**config.mk**
```make
export PLATFORM = asap7
export DESIGN_NAME = addsub_arbiter
export DESIGN_NICKNAME = d
export VERILOG_FILES = /design/src/rtl/addsub_arbiter.sv
export SDC_FILE = /design/constraint.sdc
export NUM_CORES = 1
export LEC_CHECK = 0
export BUFFER_PORTS_ARGS = -buffer_cell BUFx2_ASAP7_75t_R
export CELL_PAD_IN_SITES_DETAIL_PLACEMENT = 1
export CELL_PAD_IN_SITES_GLOBAL_PLACEMENT = 2
export CORE_UTILIZATION = 30
export CORNER = BC
export DETAILED_ROUTE_END_ITERATION = 7
export GPL_ROUTABILITY_DRIVEN = 0
export PLACE_DENSITY = 0.85
export SYNTH_ARGS = -nofsm -noshare
export SYNTH_HDL_FRONTEND = slang
export SYNTH_SLANG_ARGS = --single-unit
```
**constraint.sdc**
```tcl
# times in ps, capacitances in fF
create_clock -name clk -period 208 [get_ports clk]
set_clock_uncertainty 5 [all_clocks]
set_input_delay 41.6 -clock clk [delete_from_list [all_inputs] [get_ports clk]]
set_output_delay 41.6 -clock clk [all_outputs]
set_load 1 [all_outputs]
```
**src/rtl/addsub_arbiter.sv**
```systemverilog
// rtl/addsub_arbiter.sv - round-robin arbiter and sequencer for a shared combinational add/sub unit
module addsub_arbiter #(
    parameter int WIDTH = 4
) (
    input  logic             clk,
    input  logic             rst,
    input  logic             req0,
    input  logic             req1,
    input  logic [WIDTH-1:0] a0,
    input  logic [WIDTH-1:0] b0,
    input  logic [WIDTH-1:0] a1,
    input  logic [WIDTH-1:0] b1,
    input  logic             m0,
    input  logic             m1,
    output logic             gnt0,
    output logic             gnt1,
    output logic             done0,
    output logic             done1,
    output logic [WIDTH:0]   res,
    output logic             busy,
    output logic [WIDTH-1:0] au_a,
    output logic [WIDTH-1:0] au_b,
    output logic             au_m,
    input  logic [WIDTH:0]   au_sum
);

    typedef enum logic [1:0] {
        IDLE = 2'd0,
        EXEC = 2'd1,
        RESP = 2'd2
    } state_t;

    state_t state, state_nxt;
    logic   ptr;
    logic   win;

    always_ff @(posedge clk or posedge rst) begin
        if (rst) begin
            state <= IDLE;
        end else begin
            state <= state_nxt;
        end
    end

    always_comb begin
        state_nxt = state;
        case (state)
            IDLE:    if (req0 || req1) state_nxt = EXEC;
            EXEC:    state_nxt = RESP;
            RESP:    state_nxt = IDLE;
            default: state_nxt = IDLE;
        endcase
    end

    // Winner: sole requester, or the one the priority pointer names on contention.
    always_comb begin
        win = 1'b0;
        if (req0 && req1) begin
            win = ptr;
        end else if (req1) begin
            win = 1'b1;
        end
        busy = (state != IDLE);
    end

    always_ff @(posedge clk or posedge rst) begin
        if (rst) begin
            ptr   <= 1'b0;
            gnt0  <= 1'b0;
            gnt1  <= 1'b0;
            done0 <= 1'b0;
            done1 <= 1'b0;
            res   <= '0;
            au_a  <= '0;
            au_b  <= '0;
            au_m  <= 1'b0;
        end else begin
            case (state)
                IDLE: begin
                    if (req0 || req1) begin
                        gnt0 <= ~win;
                        gnt1 <= win;
                        au_a <= win ? a1 : a0;
                        au_b <= win ? b1 : b0;
                        au_m <= win ? m1 : m0;
                    end
                end
                EXEC: begin
                    res   <= au_sum;
                    done0 <= gnt0;
                    done1 <= gnt1;
                end
                RESP: begin
                    // Point away from the requester just served.
                    ptr   <= ~gnt1;
                    gnt0  <= 1'b0;
                    gnt1  <= 1'b0;
                    done0 <= 1'b0;
                    done1 <= 1'b0;
                end
                default: begin
                    gnt0  <= 1'b0;
                    gnt1  <= 1'b0;
                    done0 <= 1'b0;
                    done1 <= 1'b0;
                end
            endcase
        end
    end

endmodule

```
## Word level (Yosys, flattened, before mapping)

Cells that the tools add are included.

- Eq/ne operators: 3
- Mux-type cells: 13
- Bitwise gates (word level): 3
- Reductions and logical operators: 6

Operators with widths:

| cell | count |
|---|---|
| $mux 4 | 2 |
| $pmux 1 s2 | 4 |
| $mux 1 | 5 |
| $pmux 2 s2 | 1 |
| $reduce_and 2->1 | 2 |
| $not 1->1 | 3 |
| $eq 2x1->1 const B | 1 |
| $eq 2x2->1 const B | 1 |
| $logic_not 2->1 | 1 |
| $mux 2 | 1 |
| $ne 2x2->1 const B | 1 |
| $reduce_bool 2->1 | 1 |
| $logic_and 1x1->1 | 1 |
| $logic_or 1x1->1 | 1 |

- Register bits after elaboration: 21
- Input port bits: 27

## Depth between registers and ports, before layout

Gate-level depths: netlist (run 1).

- Word-level depth: 5
- Gate-level depth with buffers: 4
- Depth with buffers taken out: 3

## Worst setup path after synthesis (run 1)

OpenSTA, ideal clock, no wires.

- Path kind: reg-to-reg
- Start: register state[1]
- End: register au_a[3]
- Arrival: 146.0 ps
- Slack: 51.0 ps
- Stages on the path, launching flop included: 5
- Buffers on the path: 1
- Period minus slack after synthesis: 157.0 ps
- Cells stage by stage: DFFASRHQNx1 > AND2x4 > OA211x2 > BUFx6f > AO222x2

- Cells in the longest elaborated chain, start to end: 2

Ends and longest elaborated chain:

| what | line | source |
|---|---|---|
| start: declaration | 33 | `state_t state, state_nxt;` |
| start signal: assignment | 41 | `state <= state_nxt;` |
| $logic_not 2->1 | 78 | `case (state)` |
| $reduce_and 2->1 (no line) | -- |  |
| end signal: assignment | 83 | `au_a <= win ? a1 : a0;` |
| end: declaration | 21 | `output logic [WIDTH-1:0] au_a,` |

Every way passes these cells.
A chain may end at the register's enable or synchronous reset.

## Final worst setup path (run 1)

- Start: register state[1]
- End: output busy

- Cells in the longest elaborated chain, start to end: 1

Ends and longest elaborated chain:

| what | line | source |
|---|---|---|
| $reduce_bool 2->1 | 63 | `busy = (state != IDLE);` |
| end: declaration | 20 | `output logic busy,` |

Every way passes these cells.

==> results.json, run 1 <==
{
  "i_o_pin_total": 46,
  "cts-root-buf": "BUFx2_ASAP7_75t_R",
  "clock_sinks": 21,
  "max-clock-path-buffers": 2,
  "yosys_most_used_dff": "DFFASRHQNx1_ASAP7_75t_R",
  "end_kind": "primary output",
  "synth.largest_area_cell": "DFFASRHQNx1_ASAP7_75t_R",
  "status": "complete, no violations",
  "dpl_cell_area_sq_um": 19.2,
  "drt_pass1_iterations": 2,
  "synth_top_cells_by_count": "24 x INVx1_ASAP7_75t_R, 21 x DFFASRHQNx1_ASAP7_75t_R, 9 x AO222x2_ASAP7_75t_R, 8 x OA21x2_ASAP7_75t_R, 5 x OR3x1_ASAP7_75t_R",
  "hold_class": "in -> reg",
  "setup_repair_after_global_routing_missed_its_margin": "false",
  "worst-endpoint-required_ps": 161,
  "grt_overflow": 0,
  "combined_area_of_the_multi_input_logic_cells_sq_um": 4.46,
  "layout_min_cycle_time_ps": 188,
  "finalSetupTns_ps": 0,
  "seq_area_frac_synth_pct": 58.0,
  "detailroute.via_count": 1111,
  "cts_made_buffers": 3,
  "postSynth.asyncResetShare_pct": 100,
  "post-route-cell-area_sq_um": 19.6,
  "synth_seq_cells": 21,
  "yosys.cell_types.count": 16,
  "die_x_microns": 8.77,
  "via_count_of_the_first_global_routing_pass": 1114,
  "power.combinational.fraction_pct": 49.8,
  "synth_simple_gate_area_share_pct": 9.98,
  "tightest_slew_ps": 129,
  "cts.reportedPaths.clkPinSlew_ps": 27,
  "syn_avg_cell_area_sq_um": 0.160,
  "ratio_of_cells_with_drive_above_1_in_the_final_layout_pct": 48.1,
  "area_delta_synth_final_pct": 42.8,
  "post-synth-top-count-cell": "INVx1_ASAP7_75t_R",
  "die_area_sq_um": 76.8,
  "setup.worst_path.start_class": "flip-flop",
  "synthAdderAreaFrac_pct": 0,
  "placedCellCount": 198,
  "grt_usage_pct": 5.39,
  "combinational_family_with_the_most_area_after_synthesis": "compound AO/OA/AOI/OAI gates",
  "cts_tree": "done",
  "ff_latch_area_sq_um": 7.96,
  "drt-total-wl_microns": 325,
  "n_fill_cell": 290,
  "syn_inst": 86,
  "cts_resized": 0,
  "leakagePower_uw": 0.00821,
  "report.final.hold_viol_count": 0,
  "final_max_slew_viol_count": 0,
  "synth_warnings": 1,
  "placeableCoreArea_sq_um": 43.4,
  "drt_iter0_markers": 16,
  "clock_power_share_pct": 12.5,
  "source_to_sink_clock_delay_at_the_later_pin_of_the_worst_skew_pair_ps": 34,
  "power.switching_uw": 260,
  "fin_nets": 182,
  "post_layout_nonfiller_instances": 202,
  "row_count": 24,
  "die_height_microns": 8.77,
  "cell_internal_pwr_uw": 527,
  "post_drt_wl_per_cell_microns": 1.61,
  "timing.critical_path.arrival_ps": 142,
  "seq_power_share_pct": 37.7,
  "timing.slew.headroom_pct": 59.7,
  "floorplan.initialDensity_pct": 31.7,
  "timing.max_cap.violations": 0,
  "placement.io_buffers": 45,
  "p_per_area_nw_per_um2": 40100,
  "ant_nets": 0,
  "grt_pass1_wl_microns": 518,
  "detailedPlacementHpwl_microns": 267,
  "post-route-period-util_pct": 90.6,
  "routed_via_density": 5.50,
  "synth-compound-area-share_pct": 22.5,
  "syn_area_sq_um": 13.7,
  "h-tree-depth": 1,
  "synth_xor_xnor_area_share_pct": 0,
  "timing.fmax_mhz": 5310,
  "cts_hold_buf": 0,
  "drc": 0,
  "dr_wl_m3_microns": 152,
  "cts.repair_timing.setup_buffer_count": 0,
  "synthDominantCellAreaShare_pct": 58.0,
  "switching_share_pct": 33.1,
  "wl_m2_microns": 108,
  "yosys-top-cells-area": "DFFASRHQNx1_ASAP7_75t_R 58%, AO222x2_ASAP7_75t_R 11%, INVx1_ASAP7_75t_R 7.6%",
  "grt_start_max_net_pins": 22,
  "setup-violations-final": 0,
  "crit_path_max_fanout": 8,
  "detailroute.wirelength.m4_microns": 21,
  "antenna_cells_inserted": 0,
  "critPathKind": "reg -> out",
  "power.ir.vdd_worst_v": 0.00572
}
power by group through the flow:
| stage | Clock, uW | Sequential [uW] | Combinational (uW) |
|---|---|---|---|
| 5_1_grt | 104 | 302 | 412 |
| 6_report | 98.4 | 297 | 392 |
| 4_1_cts | 100 | 298 | 397 |
| 2_1_floorplan | 0 | 301 | 280 |
| 3_5_place_dp | 0 | 303 | 395 |
| 3_3_place_gp | 0 | 301 | 390 |
cell type report:
cell class	instances	area share [%]
clock buffer	4	2.30
timing repair buffer	46	17.2
sequential	21	40.6
tie	21	4.68
tap	48	7.14
multi-input combinational	38	22.8
inverter	24	5.35
worst max-delay path: stages, from the launching register on:
cell	delay, ps
DFFASRHQNx1_ASAP7_75t_R	62
AND2x4_ASAP7_75t_R	25
INVx1_ASAP7_75t_R	6
BUFx2_ASAP7_75t_R	13
cells by family (layout without fill, tap and decap cells):
family,Yosys count,count (layout)
buf+inv,26,74
other cells,1,21
compound gates,23,23
flops,21,21
simple gates,15,15
registers in the layout, summed over array words and instances (netlist names):
register / flops
au_b: 4
state: 2
done1: 1
gnt1: 1
au_m: 1
res: 5
done0: 1
ptr: 1
gnt0: 1
au_a: 4
cell usage in the layout, fill, tap and decap left out:
cell type	synthesis	final
OA21x2_ASAP7_75t_R	8	8
AO222x2_ASAP7_75t_R	9	9
AO32x1_ASAP7_75t_R	1	1
BUFx3_ASAP7_75t_R	0	1
NOR2x1_ASAP7_75t_R	1	1
BUFx2_ASAP7_75t_R	1	48
OAI21x1_ASAP7_75t_R	1	1
AND2x2_ASAP7_75t_R	2	2
AND3x1_ASAP7_75t_R	2	2
INVx1_ASAP7_75t_R	24	24
DFFASRHQNx1_ASAP7_75t_R	21	21
NAND2x1_ASAP7_75t_R	4	4
AND2x4_ASAP7_75t_R	1	1
OA211x2_ASAP7_75t_R	4	4
TIEHIx1_ASAP7_75t_R	1	21
BUFx12_ASAP7_75t_R	0	1
OR3x1_ASAP7_75t_R	5	5
through the flow:
| stage | worst slack [ps] | util, % | hold WS [ps] | total power, uW |
|---|---|---|---|---|
| after floorplan | 51.0 | - | 42.6 | 581 |
| after global placement | 49.6 | 44.2 | 43.9 | 691 |
| after detailed placement | 46.1 | 44.2 | 44.3 | 699 |
| after CTS | 19.1 | 45.2 | 13.8 | 795 |
| after global routing | 14.6 | 45.2 | 12.6 | 818 |
| final | 19.6 | 45.2 | 14.6 | 787 |
path summary, 6_finish.rpt:
kind / from / endpoint / slack (ps) / cells past startpoint
min in group asynchronous: rst / done0 / 30 / 2
max in group asynchronous: rst / au_a[3] / 148 / 2
max: state[1] / busy / 20 / 3
max reg2reg: state[1] / au_a[3] / 42 / 3
min reg2reg: res[3] / res[3] / 45 / 2
min: a0[3] / au_a[3] / 15 / 2
metal layers:
layer | vias to the layer above | global-route usage, % | share of wire [%]
M7 | - | 0 | 0
M6 | 0 | 0 | 0
M5 | 0 | 4.77 | 13
M4 | 51 | 1.29 | 6.5
M3 | 69 | 10.6 | 47
M2 | 583 | 10.0 | 33
M1 | 408 | - | -
Note: power is estimated with default switching activity, not from simulation.
==> run 2, diff against run 1 <==
- REMOVE_ABC_BUFFERS: not set -> 1
==> run 2 against run 1 <==
- worst setup slack improved by 0.47 ps
- power fell by 3.8%
- sequential share of layout area rose by 0.33 points
- sequential cell count did not move
- worst hold slack improved by 0.41 ps
- critical path type unchanged
- highest routed layer unchanged
==> results.json, run 2 (same netlist as run 1, synthesis figures left out) <==
{
  "timing.slew.headroom_pct": 59.9,
  "min-delay-start": "a0[3]",
  "cts_resized": 0,
  "die_area_sq_um": 76.8,
  "post-route-period-util_pct": 90.4,
  "grt.m2_usage_pct": 13.2,
  "p_per_area_nw_per_um2": 39000,
  "drt_pass1_iterations": 3,
  "wl_m2_microns": 135,
  "combined_area_of_the_multi_input_logic_cells_sq_um": 4.46,
  "switching_share_pct": 33.9,
  "die_x_microns": 8.77,
  "ant_nets": 0,
  "via_count_of_the_first_global_routing_pass": 1069,
  "i_o_pin_total": 46,
  "dpl_cell_area_sq_um": 19.2,
  "setup_repair_after_global_routing_missed_its_margin": "false",
  "hold_end": "au_a[3]",
  "n_fill_cell": 296,
  "grt_use_m4_pct": 2.36,
  "timing.final.ws_setup_ps": 20.1,
  "placement.io_buffers": 45,
  "use_m3_pct": 9.19,
  "dr_wl_m3_microns": 132,
  "power.combinational.fraction_pct": 51.5,
  "number_of_cells_on_the_worst_reg_to_reg_path": 3,
  "crit_path_max_fanout": 8,
  "r2r_end": "au_a[0]",
  "placedCellCount": 198,
  "cts.repair_timing.setup_buffer_count": 0,
  "grt_start_max_net_pins": 22,
  "finalSetupTns_ps": 0,
  "timing.max_cap.violations": 0,
  "worstHoldPathCells": 2,
  "post-route-cell-area_sq_um": 19.4,
  "timing.critical_path.arrival_ps": 141,
  "setup-violations-final": 0,
  "source_to_sink_clock_delay_at_the_later_pin_of_the_worst_skew_pair_ps": 34,
  "status": "complete, no violations",
  "placeableCoreArea_sq_um": 43.4,
  "setup.worst_path.start_class": "flip-flop",
  "max-clock-path-buffers": 2,
  "cts-root-buf": "BUFx2_ASAP7_75t_R",
  "routed_via_density": 5.41,
  "clock_sinks": 21,
  "worst-endpoint-required_ps": 161,
  "antenna_cells_inserted": 0,
  "post_drt_wl_per_cell_microns": 1.56,
  "reg_top3": "res x5, au_a x4, au_b x4",
  "power.ir.vdd_worst_v": 0.00485,
  "die_height_microns": 8.77,
  "layout_min_cycle_time_ps": 188,
  "clock_power_share_pct": 9.4,
  "final_max_slew_viol_count": 0,
  "detailroute.via_count": 1092,
  "ratio_of_cells_with_drive_above_1_in_the_final_layout_pct": 48.1,
  "timing.fmax_mhz": 5320,
  "leakagePower_uw": 0.00803,
  "drc": 0,
  "tightest_slew_ps": 128,
  "grt_overflow": 0,
  "dp_worst_setup_slack_ps": 47.0,
  "power.switching_uw": 257,
  "cts.reportedPaths.clkPinSlew_ps": 26,
  "r2r_start": "state[1]",
  "cts_hold_buf": 0,
  "largest_reg_flops": 5,
  "busiest_layer": "M2",
  "mostFrequentLayoutCell": "BUFx2_ASAP7_75t_R",
  "report.final.hold_viol_count": 0,
  "seq_power_share_pct": 39.1,
  "drt-total-wl_microns": 316,
  "floorplan.initialDensity_pct": 31.7,
  "hold_class": "in -> reg",
  "critPathKind": "reg -> out",
  "worst_setup_path_startpoint": "state[1]",
  "drt_iter0_markers": 27,
  "layout.core_utilization_pct": 44.8,
  "reg_to_reg_setup_timing_slack_ps": 43,
  "cts_tree": "done",
  "h-tree-depth": 1,
  "detailroute.wirelength.m4_microns": 33,
  "detailedPlacementHpwl_microns": 254,
  "area_delta_synth_final_pct": 41.6,
  "fin_nets": 182,
  "row_count": 24,
  "most-common-layout-cells": "49 x BUFx2_ASAP7_75t_R, 24 x INVx1_ASAP7_75t_R, 21 x DFFASRHQNx1_ASAP7_75t_R, 21 x TIEHIx1_ASAP7_75t_R, 9 x AO222x2_ASAP7_75t_R",
  "post_layout_nonfiller_instances": 202,
  "ff_latch_area_sq_um": 7.96,
  "end_kind": "primary output",
  "grt_usage_pct": 5.41,
  "cts_made_buffers": 3,
  "grt_pass1_wl_microns": 529,
  "registers.top_by_ff_count": "res",
  "cell_internal_pwr_uw": 501
}
run 2: changes by cell type in the layout (fill, tap and decap cells not counted):
| cell | previous run | this run |
|---|---|---|
| BUFx12_ASAP7_75t_R | 1 | 0 |
| BUFx2_ASAP7_75t_R | 48 | 49 |
run 2: worst max path at each step:
stage	slack, ps	to
2_1_floorplan	35	au_a[3]
3_3_place_gp	49	au_a[3]
3_5_place_dp	47	au_a[3]
4_1_cts	19	busy
5_1_grt	14	busy
6_report	20	busy
run 2: power groups by stage:
stage / Clock, uW / Combinational, uW / Sequential (uW)
final: 70.9 / 390 / 296
after CTS: 74.1 / 395 / 297
after floorplan: 0 / 263 / 310
after detailed placement: 0 / 393 / 302
after global placement: 0 / 389 / 301
after global routing: 77.9 / 412 / 301
run 2: metal layers:
metal | vias up | part of all wire [%]
M4 | 18 | 10
M1 | 408 | -
M7 | - | 0
M3 | 76 | 42
M6 | 0 | 0
M2 | 590 | 43
M5 | 0 | 4.4
run 2: layout make-up:
| class | count | area share [%] |
|---|---|---|
| Inverter | 24 | 5.40 |
| Sequential cell | 21 | 40.9 |
| Timing Repair Buffer | 46 | 17.3 |
| Multi-Input combinational cell | 38 | 22.9 |
| Clock buffer | 4 | 1.50 |
| Tap cell | 48 | 7.20 |
| Tie cell | 21 | 4.72 |
run 2: worst max-delay path: stages, from the launching register on:
cell	delay, ps
DFFASRHQNx1_ASAP7_75t_R	62
AND2x4_ASAP7_75t_R	25
INVx1_ASAP7_75t_R	6
BUFx2_ASAP7_75t_R	13
run 2: stage by stage:
stage | hold slack, ps | total power (uW)
3_3_place_gp | 44.3 | 690
4_1_cts | 13.9 | 766
5_1_grt | 12.7 | 791
6_report | 15.0 | 758
3_5_place_dp | 44.4 | 695
2_1_floorplan | 42.6 | 572
==> run 3, diff against run 2 <==
- PLACE_DENSITY: 0.85 -> not set
- PLACE_DENSITY_LB_ADDON: not set -> 0.08
==> run 3 against run 2 <==
- non-clock buffer count unchanged
- critical endpoint unchanged
- cell count unchanged
- power up 0.34%
- sequential share of layout area unchanged
==> results.json, run 3 (same netlist as run 1, synthesis figures left out) <==
{
  "crit_path_max_fanout": 8,
  "end_kind": "primary output",
  "floorplan.initialDensity_pct": 31.7,
  "final_max_slew_viol_count": 0,
  "cts_tree": "done",
  "tightest_slew_ps": 129,
  "layout_min_cycle_time_ps": 190,
  "cts_resized": 0,
  "path_delay_family": "flip-flops",
  "clock_power_share_pct": 9.6,
  "number_of_cells_on_the_worst_reg_to_reg_path": 3,
  "cts.reportedPaths.clkPinSlew_ps": 27,
  "placement.io_buffers": 45,
  "grt_pass1_wl_microns": 502,
  "post_drt_wl_per_cell_microns": 1.59,
  "mostFrequentLayoutCell": "BUFx2_ASAP7_75t_R",
  "setup-violations-final": 0,
  "wl_m2_microns": 130,
  "p_per_area_nw_per_um2": 39100,
  "drt-total-wl_microns": 321,
  "cp_cell_instances": "AND2x4, INVx1, BUFx2",
  "crit_path_top_delay_cell": "DFFASRHQNx1_ASAP7_75t_R",
  "status": "complete, no violations",
  "setup.worst_path.start_class": "flip-flop",
  "ratio_of_cells_with_drive_above_1_in_the_final_layout_pct": 48.1,
  "registers.top_by_ff_count": "res",
  "most-common-layout-cells": "49 x BUFx2_ASAP7_75t_R, 24 x INVx1_ASAP7_75t_R, 21 x DFFASRHQNx1_ASAP7_75t_R, 21 x TIEHIx1_ASAP7_75t_R, 9 x AO222x2_ASAP7_75t_R",
  "reg_top3": "res x5, au_a x4, au_b x4",
  "antenna_cells_inserted": 0,
  "path_depth": 3,
  "clock_sinks": 21,
  "drt_iter0_markers": 21,
  "cts_made_buffers": 3,
  "cts-root-buf": "BUFx2_ASAP7_75t_R",
  "worst_setup_path_startpoint": "state[1]",
  "ant_nets": 0,
  "layout.core_utilization_pct": 44.8,
  "grt_usage_pct": 5.29,
  "cpPeakStageDelay_ps": 62,
  "power.switching_uw": 260,
  "cts_hold_buf": 0,
  "routed_via_density": 5.55,
  "leakagePower_uw": 0.00803,
  "hold_class": "in -> reg",
  "cell_internal_pwr_uw": 501,
  "h-tree-depth": 1,
  "switching_share_pct": 34.2,
  "timing.slew.headroom_pct": 59.5,
  "dr_wl_m3_microns": 138,
  "grt_start_max_net_pins": 22,
  "finalSetupTns_ps": 0,
  "setup_repair_after_global_routing_missed_its_margin": "false",
  "power.ir.vdd_worst_v": 0.00439,
  "i_o_pin_total": 46,
  "r2r_start": "state[1]",
  "critPathCapture": "busy",
  "row_count": 24,
  "seq_power_share_pct": 39.0,
  "detailroute.wirelength.m4_microns": 24,
  "post-route-period-util_pct": 91.2,
  "detailroute.via_count": 1121,
  "report.final.hold_viol_count": 0,
  "timing.critical_path.arrival_ps": 143,
  "largest_reg_flops": 5,
  "die_area_sq_um": 76.8,
  "placeableCoreArea_sq_um": 43.4,
  "drt_pass1_iterations": 3,
  "critPathKind": "reg -> out",
  "source_to_sink_clock_delay_at_the_later_pin_of_the_worst_skew_pair_ps": 35,
  "fin_worst_hold_slack_ps": 14.4,
  "max-clock-path-buffers": 2,
  "drc": 0,
  "timing.max_cap.violations": 0,
  "worst-endpoint-required_ps": 161,
  "area_delta_synth_final_pct": 41.6,
  "grt_overflow": 0,
  "die_height_microns": 8.77,
  "cts.repair_timing.setup_buffer_count": 0,
  "sum_of_buffers_and_inverters_on_the_critical_path": 2,
  "timing.fmax_mhz": 5270,
  "power.combinational.fraction_pct": 51.3,
  "fin_nets": 182,
  "die_x_microns": 8.77,
  "reg_to_reg_setup_timing_slack_ps": 42,
  "detailedPlacementHpwl_microns": 253,
  "via_count_of_the_first_global_routing_pass": 1089,
  "r2r_end": "au_a[3]"
}
[run 3: cell counts in the layout (fill, tap and decap cells not counted)]
No cell type changed its count.
[run 3: power by group through the flow]
stage	clock network (uW)	registers (uW)	logic, uW
after floorplan	0	310	263
after global placement	0	301	391
after detailed placement	0	302	394
after CTS	74.3	298	396
after global routing	78.0	301	413
final	73.3	297	390
[run 3: worst min path at each step]
stage	from	end	slack (ps)	cells after the start
6_report	m0	au_m	14	2
5_1_grt	a0[1]	au_a[1]	13	2
4_1_cts	a0[0]	au_a[0]	14	2
3_5_place_dp	res[2]	res[2]	44	2
3_3_place_gp	res[3]	res[3]	44	2
2_1_floorplan	a0[3]	au_a[3]	43	1
[run 3: routing by layer]
layer | share of wire (%) | track usage (%)
M2 | 40 | 11.4
M3 | 43 | 9.48
M4 | 7.5 | 2.09
M5 | 8.7 | 3.20
M6 | 0 | 0
M7 | 0 | 0
[run 3: metrics by stage]
step | cell area (sq um) | total power [uW] | setup slack [ps] | cells
2_1_floorplan | 14.4 | 572 | 35.0 | 104
3_3_place_gp | 19.2 | 692 | 48.2 | 198
3_5_place_dp | 19.2 | 697 | 45.8 | 198
4_1_cts | 19.4 | 768 | 18.2 | 202
5_1_grt | 19.4 | 792 | 12.6 | 202
6_report | 19.4 | 760 | 18.2 | 202
[run 3: cell type report]
class	count	area, sq um
multi-input cells	38	4.46
tie cells	21	0.919
clock buffers	4	0.292
fillers	318	23.9
repair buffers	46	3.37
inverters	24	1.05
flip-flops and latches	21	7.96
well taps	48	1.40
[run 3: worst reg2reg max path, stage by stage (launching register included)]
cell and delay [ps]:
DFFASRHQNx1_ASAP7_75t_R 62, AND2x4_ASAP7_75t_R 26, OA211x2_ASAP7_75t_R 36, AO222x2_ASAP7_75t_R 34
